`src/rtl/divisor_pkg.sv`:
```
// Shared definitions for the sequential restoring divider.
// Holds the default operand width, the FSM state encoding, the iteration
// count and the fill value driven on overflow / divide-by-zero.
package divisor_pkg;

  localparam int unsigned N_DEF = 16;

  typedef enum logic [2:0] {
    IDLE  = 3'd0,
    LOAD  = 3'd1,
    SHIFT = 3'd2,
    SUB   = 3'd3,
    DONE  = 3'd4
  } state_t;

  // One SHIFT/SUB pair per quotient bit.
  localparam int unsigned ITER = N_DEF;

  localparam logic [N_DEF-1:0] OVF_FILL = '1;

endpackage

```
`src/rtl/divisor_passo.sv`:
```
// Combinational restoring-division step: trial subtract of the divisor from
// the (N+1)-bit partial remainder.
// Ports:
//   rem  - partial remainder including the shifted-out carry (N+1 bits)
//   b    - divisor (N bits)
//   diff - rem - b (N+1 bits), meaningful when ge is set
//   ge   - 1 when rem >= b, i.e. the quotient bit is 1
module divisor_passo
  import divisor_pkg::*;
#(
  parameter int unsigned N = N_DEF
) (
  input  logic [N:0]   rem,
  input  logic [N-1:0] b,
  output logic [N:0]   diff,
  output logic         ge
);

  logic [N:0] b_ext;

  assign b_ext = {1'b0, b};
  assign ge    = (rem >= b_ext);
  assign diff  = rem - b_ext;

endmodule

```
`src/rtl/divisor_sequencial.sv`:
```
// Sequential unsigned restoring divider: 2N-bit Dividendo / N-bit Divisor.
// Frames are started and chained by the Sy level, matching the shift-add
// multiplier's control scheme. A frame is LOAD, N x (SHIFT, SUB), DONE.
// Ports:
//   Clk       - rising-edge clock
//   Reset     - synchronous active-high reset (aborts a frame in flight)
//   Sy        - start level; while high, frames run back to back
//   Dividendo - dividend, latched at the end of LOAD
//   Divisor   - divisor, latched at the end of LOAD
//   Quociente - registered quotient of the last completed frame
//   Resto     - registered remainder of the last completed frame
//   Erro      - registered overflow / divide-by-zero flag
//   Pronto    - one-cycle pulse after new results are written
module divisor_sequencial
  import divisor_pkg::*;
#(
  parameter int unsigned N = N_DEF
) (
  input  logic           Clk,
  input  logic           Reset,
  input  logic           Sy,
  input  logic [2*N-1:0] Dividendo,
  input  logic [N-1:0]   Divisor,
  output logic [N-1:0]   Quociente,
  output logic [N-1:0]   Resto,
  output logic           Erro,
  output logic           Pronto
);

  localparam logic [5:0]   LAST = 6'(N - 1);
  localparam logic [N-1:0] FILL = '1;

  state_t       state;
  state_t       state_next;
  logic [5:0]   counter;
  // {carry, remainder, quotient}; quotient bits enter at bit 0 as the
  // dividend shifts out into the remainder half.
  logic [2*N:0] rq;
  logic [N-1:0] b;
  logic         ovf;

  logic [N:0]   step_diff;
  logic         step_ge;

  divisor_passo #(
    .N(N)
  ) u_passo (
    .rem  (rq[2*N:N]),
    .b    (b),
    .diff (step_diff),
    .ge   (step_ge)
  );

  always_comb begin
    state_next = state;
    case (state)
      IDLE:    if (Sy) state_next = LOAD;
      LOAD:    state_next = SHIFT;
      SHIFT:   state_next = SUB;
      SUB:     state_next = (counter == LAST) ? DONE : SHIFT;
      DONE:    state_next = Sy ? LOAD : IDLE;
      default: state_next = IDLE;
    endcase
  end

  always_ff @(posedge Clk) begin
    if (Reset) begin
      state     <= IDLE;
      counter   <= '0;
      rq        <= '0;
      b         <= '0;
      ovf       <= 1'b0;
      Quociente <= '0;
      Resto     <= '0;
      Erro      <= 1'b0;
      Pronto    <= 1'b0;
    end else begin
      state  <= state_next;
      Pronto <= 1'b0;
      case (state)
        LOAD: begin
          rq      <= {1'b0, Dividendo};
          b       <= Divisor;
          // Quotient fits in N bits only if the high half is below the
          // divisor; this also catches Divisor == 0.
          ovf     <= (Dividendo[2*N-1:N] >= Divisor);
          counter <= '0;
        end
        SHIFT: begin
          rq <= {rq[2*N-1:0], 1'b0};
        end
        SUB: begin
          if (step_ge) rq <= {step_diff, rq[N-1:1], 1'b1};
          counter <= counter + 6'd1;
        end
        DONE: begin
          if (ovf) begin
            Quociente <= FILL;
            Resto     <= FILL;
            Erro      <= 1'b1;
          end else begin
            Quociente <= rq[N-1:0];
            Resto     <= rq[2*N-1:N];
            Erro      <= 1'b0;
          end
          Pronto <= 1'b1;
        end
        default: ;
      endcase
    end
  end

endmodule

```
`config.mk`:
```
export PLATFORM = ihp-sg13g2
export DESIGN_NAME = divisor_sequencial
export DESIGN_NICKNAME = d
export VERILOG_FILES = /design/src/rtl/divisor_pkg.sv /design/src/rtl/divisor_passo.sv /design/src/rtl/divisor_sequencial.sv
export SDC_FILE = /design/constraint.sdc
export NUM_CORES = 1
export LEC_CHECK = 0
export BUFFER_PORTS_ARGS = -buffer_cell sg13g2_buf_2
export CAP_MARGIN = 10
export CORE_ASPECT_RATIO = 1.5
export CORE_UTILIZATION = 40
export CTS_BUF_LIST = sg13g2_buf_8
export DETAILED_ROUTE_END_ITERATION = 6
export PLACE_DENSITY = 0.57
export SLEW_MARGIN = 10
export SYNTH_ARGS = -nofsm -noshare
export SYNTH_HDL_FRONTEND = slang
export SYNTH_SLANG_ARGS = --single-unit
```
`constraint.sdc`:
```
create_clock -name Clk -period 2.2 [get_ports Clk]
set_input_delay 0.11 -clock Clk [delete_from_list [all_inputs] [get_ports Clk]]
set_output_delay 0.11 -clock Clk [all_outputs]
set_load 0.02 [all_outputs]
```
==> out/results.ini, run 1 <==
[placement]
hpwl_um = 19500
port_buffers = 84
routabilityCongestion = 0.545

[power_and_ir_drop]
powerDensity_nw_per_um2 = 335
p_leak_nw = 887
vdd_drop_max_mv = 4.76

[die]
fp.dieArea_um2 = 40000
die_w_um = 169
ios = 85
num_rows = 52
die_h_um = 236
start_util_pct = 41.1
tap_cells = 0
core_region_area_um2 = 26300

[sta]
max_freq_mhz = 487
worstMarginPinSlew_ps = 414
hold_viol = 0
period_share_pct = 93.3
fin_skew_ps = 14.8
setup_viol = 0
slew_violations = 0
min_period_ps = 2050
rsz0062_at_grt = no
holdWs_ps = 52.2
drv_fanout = 1
fin_setup_tns_ps = 0
maxSlewHeadroom_pct = 83.5

[layout]
drive_gt1_share_pct = 13.8
antenna_cells = 0
finalNetCount = 1045
syn_to_final_growth_pct = 17.1

[outcome]
violations = max-fanout violations
status = complete, but fails checks

[routing]
drc_errors = 0
ant_nets = 0
num_vias = 5927
wirelength_um = 24400
routed_via_density = 5.96
wire_per_inst_um = 24.5
firstDrtPassIters = 5
drt_iter0_markers = 413

[worst_hold_path]
min_path_cells = 3
hold_path.class = input port to register
hold_end = b[2]
hold_path.startpoint = Divisor[2]

[critical_path]
r2r_cells = 15
worstSetupPathType = register to register
timing.rr.end = rq[30]
endpoint_kind = register
arrival_ps = 2160
rr_startpoint = rq[23]
required_ps = 2300
crit_fanout = 8
critPathLaunchType = register
reg2reg_slack_ps = 150

[clock_tree]
ctsLongestPathBuffers = 2
clock_tree.root_cell = buf_8
cts_tree = done
clkTransAtPathRegs_ps = 40
cts_hold_buf = 0
cts.sinks = 93
cts_buffers = 17
cts_max_level = 4
clk_latency_ps = 240

[synth]
postSynthAreaPerCell_um2 = 13.8
ys_warn_count = 1
synth-seq-cells = 93
syn-cell-area_um2 = 10800
yosysSeqAreaShare_pct = 42.1
yosysUniqueCellTypes = 35
synthCells = 782

[global_route]
antenna_found_initial = 0
grt_overflow_total = 0
grt_pass1_wl_um = 37600
grt_start_max_net_pins = 17
grt_usage_pct = 8.21
grt_pass1_vias = 5724

[job]
drv_cap = 0

==> worst max path at each step <==
stage                 from      to  cells after the start
detailed placement  rq[17]  rq[28]                     11
finish              rq[23]  rq[30]                     15
global placement    rq[17]  rq[28]                     11
global route        rq[21]  rq[29]                     13
floorplan           rq[17]  rq[28]                     14
CTS                 rq[17]  rq[28]                     11
==> metal layers <==
layer / GRT usage [%] / up-vias / wire length, um
Metal5: 0 / - / 0
Metal4: 0.0569 / 0 / 839
Metal3: 12.0 / 157 / 9910
Metal2: 21.9 / 2705 / 13700
Metal1: - / 3065 / -
==> metrics by stage <==
step / setup WS, ps / instances / power [mW] / area [um2] / util, %
2_1_floorplan: 392 / 874 / 3.05 / 11500 / -
3_3_place_gp: 122 / 954 / 3.18 / 12100 / 45.8
3_5_place_dp: 39.8 / 954 / 3.19 / 12100 / 45.8
4_1_cts: 27.4 / 974 / 4.22 / 12500 / 47.4
5_1_grt: 10.5 / 995 / 4.43 / 12700 / 48.1
6_report: 147 / 995 / 4.25 / 12700 / 48.1
==> cells by family after synthesis <==
| kind of cell | synth area share (%) |
|---|---|
| AO/OA/AOI/OAI | 17.1 |
| flip-flops | 42.1 |
| multiplexers | 0.839 |
| XOR/XNOR | 1.48 |
| AND/OR/NAND/NOR | 30.4 |
| other | 0.0671 |
| buffers and inverters | 7.99 |
==> flip-flops by register name, indices dropped and copies added, names as in the netlist <==
register,cells
Erro,1
Pronto,1
Quociente,16
Resto,16
b,16
counter,6
ovf,1
rq,33
state,3
==> layout make-up <==
class / count / area [um2]
repair buffers: 173 / 1430
clock inverters: 3 / 16.3
flip-flops and latches: 93 / 4570
inverters: 29 / 158
fillers: 1688 / 13700
tie cells: 93 / 675
multi-input cells: 587 / 5410
clock buffers: 17 / 401
==> report_power, final <==
group	switching, mW	internal, mW
combinational	0.460	0.322
clock	0.446	0.567
sequential	0.0605	2.39
==> Yosys cell counts <==
cell type,count,area share (%)
a21o_1,11,1.3
a21oi_1,85,7.1
a21oi_2,7,0.94
a221oi_1,7,0.94
a22oi_1,28,2.8
and2_1,10,0.84
and3_1,2,0.23
and4_1,2,0.27
buf_1,51,3.4
buf_16,1,0.42
buf_2,10,0.84
buf_4,4,0.54
buf_8,6,1.3
dfrbpq_1,93,42
inv_1,29,1.5
mux2_1,5,0.84
nand2_1,80,5.4
nand2b_1,38,3.2
nand2b_2,1,0.13
nand3_1,16,1.3
nand3b_1,4,0.47
nand4_1,11,1.1
nor2_1,93,6.2
nor2_2,7,0.70
nor2b_1,24,2.0
nor3_1,83,7.0
nor3_2,1,0.15
nor4_1,5,0.50
o21ai_1,48,4.0
or2_1,4,0.34
or3_1,2,0.23
or4_1,2,0.27
tiehi,1,0.067
xnor2_1,9,1.2
xor2_1,2,0.27
==> what timing repair did <==
action	in CTS	in global routing
setup buffers	0	21
gates resized for setup	0	13
hold endpoints to repair	0	0
endpoints found under the setup margin	0	12
==> cell usage in the layout, fill, tap and decap left out, types with 16 or more instances in the layout <==
cell	n
tiehi	93
nor2_1	93
buf_2	90
dfrbpq_1	87
a21oi_1	85
nor3_1	82
buf_1	81
nand2_1	80
o21ai_1	48
nand2b_1	38
inv_1	32
a22oi_1	28
nor2b_1	21
buf_8	17
nand3_1	16
==> critical path, stage by stage (launching register included) <==
cell,delay (ps)
dfrbpq_1,250
nor2b_1,130
nor2_1,120
and4_1,210
nand4_1,190
buf_1,110
buf_1,70
buf_1,60
buf_1,60
and2_2,100
a21o_1,130
a22oi_1,80
mux2_1,110
nand3_1,100
a21o_1,140
a21oi_2,60
Note: power is estimated with default switching activity, not from simulation.
==> run 2: changes to the inputs <==
PLACE_DENSITY = 0.71   (was 0.57)
==> run 2 against run 1 <==
Effect of this change:
- the flow still finishes with violations (max-fanout violations)
- clock-buffer cell count is the same
- via count decreased by 2.7%
- core utilization fell by 0.20 points
- worst setup slack improved by 54 ps
- power fell by 1.3%
- sequential share of layout area is 0.12 points higher
- largest power group unchanged
==> out/results.ini, run 2 (synthesis results as in run 1) <==
[outcome]
violations = max-fanout violations
status = complete, but fails checks

[routing]
routed_via_density = 5.82
dr_wl_metal3_um = 8660
wirelength_um = 23500
wl_metal2_um = 13900
top_layer = Metal5
ant_nets = 0
num_vias = 5769
drt_iter0_markers = 250
drc_errors = 0
wire_per_inst_um = 23.8
firstDrtPassIters = 4
wl_metal4_um = 935

[layout]
antenna_cells = 0
largest_reg_flops = 33
finalNetCount = 1041
final_cell_mix = 93 x tiehi, 93 x nor2_1, 91 x buf_2
final_util_pct = 47.9
syn_to_final_growth_pct = 16.6
drive_gt1_share_pct = 13.1
top_register = rq

[clock_tree]
cts_hold_buf = 0
cts_max_level = 4
clkTransAtPathRegs_ps = 30
cts_buffers = 17
cts_tree = done
clk_latency_ps = 230
clock_tree.root_cell = buf_8
ctsLongestPathBuffers = 2
cts.sinks = 93

[worst_hold_path]
hold_path.class = input port to register

[sta]
maxSlewHeadroom_pct = 83.5
period_share_pct = 90.9
max_freq_mhz = 500
min_period_ps = 2000
setup_viol = 0
fin_setup_tns_ps = 0
holdWs_ps = 63.2
drv_fanout = 1
worstMarginPinSlew_ps = 413
rsz0062_at_grt = no
fin_skew_ps = 8.76
slew_violations = 0
hold_viol = 0

[critical_path]
required_ps = 2310
crit_family = compound AO/OA/AOI/OAI gates
worstSetupPathType = register to register
path_buf_inv = 2
slowest_delay_ps = 370
path_cells = nor2b_1, a221oi_1, buf_2, nor2_2, buf_1, o21ai_1, a221oi_1, a21oi_1, a22oi_1, nor2_1, or4_1, a22oi_1, nand2_1
crit_fanout = 6
slowest_stage = a221oi_1
critPathLaunchType = register
arrival_ps = 2110
endpoint_kind = register

[die]
ios = 85
die_h_um = 236
die_w_um = 169
tap_cells = 0
fp.dieArea_um2 = 40000
num_rows = 52
core_region_area_um2 = 26300
start_util_pct = 41.1

[placement]
port_buffers = 84
routabilityCongestion = 0.491
hpwl_um = 19000

[global_route]
grt_start_max_net_pins = 17
grt_pass1_vias = 5566
antenna_found_initial = 0
grt_pass1_wl_um = 36900
grt_usage_pct = 8.09
grt_overflow_total = 0

[power_and_ir_drop]
vdd_drop_max_mv = 4.66
powerDensity_nw_per_um2 = 332
power_mw = 4.19
p_leak_nw = 889

[job]
drv_cap = 0

[run 2: area by class of cell]
| class | instances | area [um2] |
|---|---|---|
| Fill cell | 1677 | 13700 |
| Multi-Input combinational cell | 587 | 5390 |
| Sequential cell | 93 | 4560 |
| Timing Repair Buffer | 169 | 1410 |
| Tie cell | 93 | 675 |
| Clock buffer | 17 | 401 |
| Inverter | 29 | 158 |
| Clock inverter | 3 | 16.3 |
[run 2: path summary, 6_finish.rpt]
kind | start | endpoint | slack [ps] | cells past startpoint
max | rq[17] | rq[28] | 200 | 13
min | Divisor[6] | b[6] | 60 | 3
max reg2reg | rq[17] | rq[28] | 200 | 13
min reg2reg | counter[5] | state[2] | 300 | 1
[run 2: what timing repair did]
item                                    4_1_cts  5_1_grt
endpoints found under the setup margin        0       14
resized for setup                             0        4
setup buffers                                 0       11
[run 2: metrics by stage]
step | area [um2] | std cells | setup slack (ps)
2_1_floorplan | 11500 | 874 | 392
6_report | 12600 | 991 | 201
5_1_grt | 12600 | 991 | 3.90
3_5_place_dp | 12100 | 960 | 64.3
4_1_cts | 12500 | 980 | 31.0
3_3_place_gp | 12100 | 960 | 104
[run 2: power by group]
part | total, mW | internal, mW | switching, mW
Sequential | 2.45 | 2.39 | 0.0571
Clock | 0.993 | 0.567 | 0.425
Combinational | 0.751 | 0.305 | 0.446
[run 2: layer usage]
layer / up-vias / GRT usage (%)
Metal1: 3064 / -
Metal2: 2562 / 23.1
Metal3: 141 / 10.5
Metal4: 2 / 0.182
Metal5: - / 0
[run 2: worst min-delay path: cells and delay by family]
family,cells,cell delay (ps)
simple gates,1,30
buf+inv,1,60
compound gates,1,50
==> run 3: changes to the inputs <==
BUFFER_PORTS_ARGS = default   (was -buffer_cell sg13g2_buf_2)
DONT_BUFFER_PORTS = 1   (was default)
PLACE_DENSITY = 0.67   (was 0.71)
==> run 3 against run 2 <==
Effect of this change:
- the flow still finishes with violations (max-fanout violations)
- maximum frequency is 0.85% lower
- clock-buffer cell count stayed put
- worst setup slack worse by 17 ps
- non-clock buffer count is 67 lower
- sequential share of layout area is 1.4 points higher
- critical path type unchanged
- highest routed layer is now Metal4
==> out/results.ini, run 3 (synthesis results as in run 1) <==
[critical_path]
critPathLaunchType = register
worstSetupPathType = register to register
rr_startpoint = rq[17]
path_cells = nand2b_2, a221oi_1, buf_2, o21ai_1, buf_1, buf_1, buf_1, buf_1, buf_1, buf_1, buf_1, buf_1, nand3_1, nand3_1, a21oi_1, or4_1, o21ai_1, nand2b_1, a21oi_2
endpoint_kind = register
crit_family = buffers and inverters
slowest_stage = or4_1
cp_common_cell = buf_1
timing.rr.end = rq[25]
path_buf_inv = 9
r2r_cells = 19
arrival_ps = 2130
crit_fanout = 8
slowest_delay_ps = 230
reg2reg_slack_ps = 180
required_ps = 2310

[clock_tree]
cts_buffers = 17
cts.sinks = 93
ctsLongestPathBuffers = 2
clock_tree.root_cell = buf_8
clkTransAtPathRegs_ps = 40
cts_tree = done
cts_max_level = 4
clk_latency_ps = 230

[sta]
holdWs_ps = 11.0
drv_fanout = 1
setup_viol = 0
fin_setup_tns_ps = 0
slew_violations = 0
hold_viol = 0
maxSlewHeadroom_pct = 83.7
fin_ws_ps = 184
period_share_pct = 91.6
min_period_ps = 2020
worstMarginPinSlew_ps = 409
fin_skew_ps = 6.89
max_freq_mhz = 496

[power_and_ir_drop]
powerDensity_nw_per_um2 = 345
pwr-share-comb_pct = 17.2
vdd_drop_max_mv = 11.2
pwr-share-clk_pct = 24.3
p_leak_nw = 919
switching_share_pct = 22.2
total_switching_power_mw = 0.930
intPower_mw = 3.25
p_seq_share_pct = 58.5

[die]
start_util_pct = 41.1
die_w_um = 169
ios = 85
core_region_area_um2 = 26300
num_rows = 52
die_h_um = 236
tap_cells = 0
fp.dieArea_um2 = 40000

[layout]
top_register = rq
finalNetCount = 974
fillers = 1675
final_cell_mix = 93 x tiehi, 93 x nor2_1, 91 x dfrbpq_1
antenna_cells = 0
syn_to_final_growth_pct = 12.1
final_util_pct = 46.0
largest_reg_flops = 33
drive_gt1_share_pct = 4.44

[placement]
routabilityCongestion = 0.510
port_buffers = 0
dp_worst_setup_slack_ps = 88.9
hpwl_um = 18200

[routing]
wirelength_um = 24600
firstDrtPassIters = 5
num_vias = 5674
ant_nets = 0
wire_per_inst_um = 26.6
routed_via_density = 6.14
drc_errors = 0
drt_iter0_markers = 390

[worst_hold_path]
hold_path.class = input port to register
hold_end = b[5]
hold_path.startpoint = Divisor[5]
min_path_cells = 2

[global_route]
grt_usage_pct = 8.15
antenna_found_initial = 0
grt_start_max_net_pins = 75
grt_overflow_total = 0
grt_pass1_wl_um = 36500
grt_pass1_vias = 5273

[outcome]
status = complete, but fails checks
violations = max-fanout violations

[job]
drv_cap = 0

[run 3: cell types whose count changed in the layout (fill, tap and decap cells not counted)]
cell / change
nor2b_2: +1
dfrbpq_1: +2
buf_4: -1
dfrbpq_2: -2
buf_2: -87
dlygate4sd3_1: +18
buf_1: +3
nor2b_1: -1
[run 3: worst max-delay path by stage]
stage | startpoint | to | slack (ps) | depth (start not counted)
after global placement | rq[17] | rq[28] | 140 | 11
after global routing | rq[27] | rq[24] | -0.8 | 13
after detailed placement | rq[17] | rq[28] | 90 | 11
after floorplan | rq[17] | rq[28] | 390 | 14
after CTS | rq[17] | rq[21] | 60 | 12
final | rq[17] | rq[25] | 180 | 19
[run 3: final cells by class]
class | count | area, um2 | share of cell area, %
flip-flops and latches | 93 | 4560 | 37.6
clock inverters | 3 | 16.3 | 0.135
multi-input cells | 587 | 5390 | 44.5
clock buffers | 17 | 401 | 3.31
inverters | 29 | 158 | 1.30
repair buffers | 102 | 918 | 7.57
tie cells | 93 | 675 | 5.57
[run 3: power by group through the flow]
stage               clock (mW)  combinational, mW  sequential (mW)
detailed placement           0              0.640             2.47
global route              1.09              0.805             2.46
finish                    1.01              0.720             2.45
CTS                       1.03              0.685             2.45
floorplan                    0              0.614             2.43
global placement             0              0.637             2.47
[run 3: metrics by stage]
stage	instances	total power [mW]	instance area (um2)
5_1_grt	924	4.35	12100
2_1_floorplan	874	3.05	11500
3_5_place_dp	858	3.11	11200
6_report	924	4.18	12100
4_1_cts	896	4.16	11900
3_3_place_gp	858	3.11	11200
[run 3: repair_timing]
action                                 4_1_cts  5_1_grt
setup buffers                                0       14
gates resized for setup                      0        4
endpoints found under the hold margin       77        0
hold buffers                                18        0
setup endpoints to repair                    0       14
[run 3: layer usage]
layer	global-route usage [%]	vias to the layer above	wire length, um
Metal5	0	-	0
Metal4	0.102	0	1010
Metal3	11.9	148	10300
Metal2	21.8	2596	13300
Metal1	-	2930	-
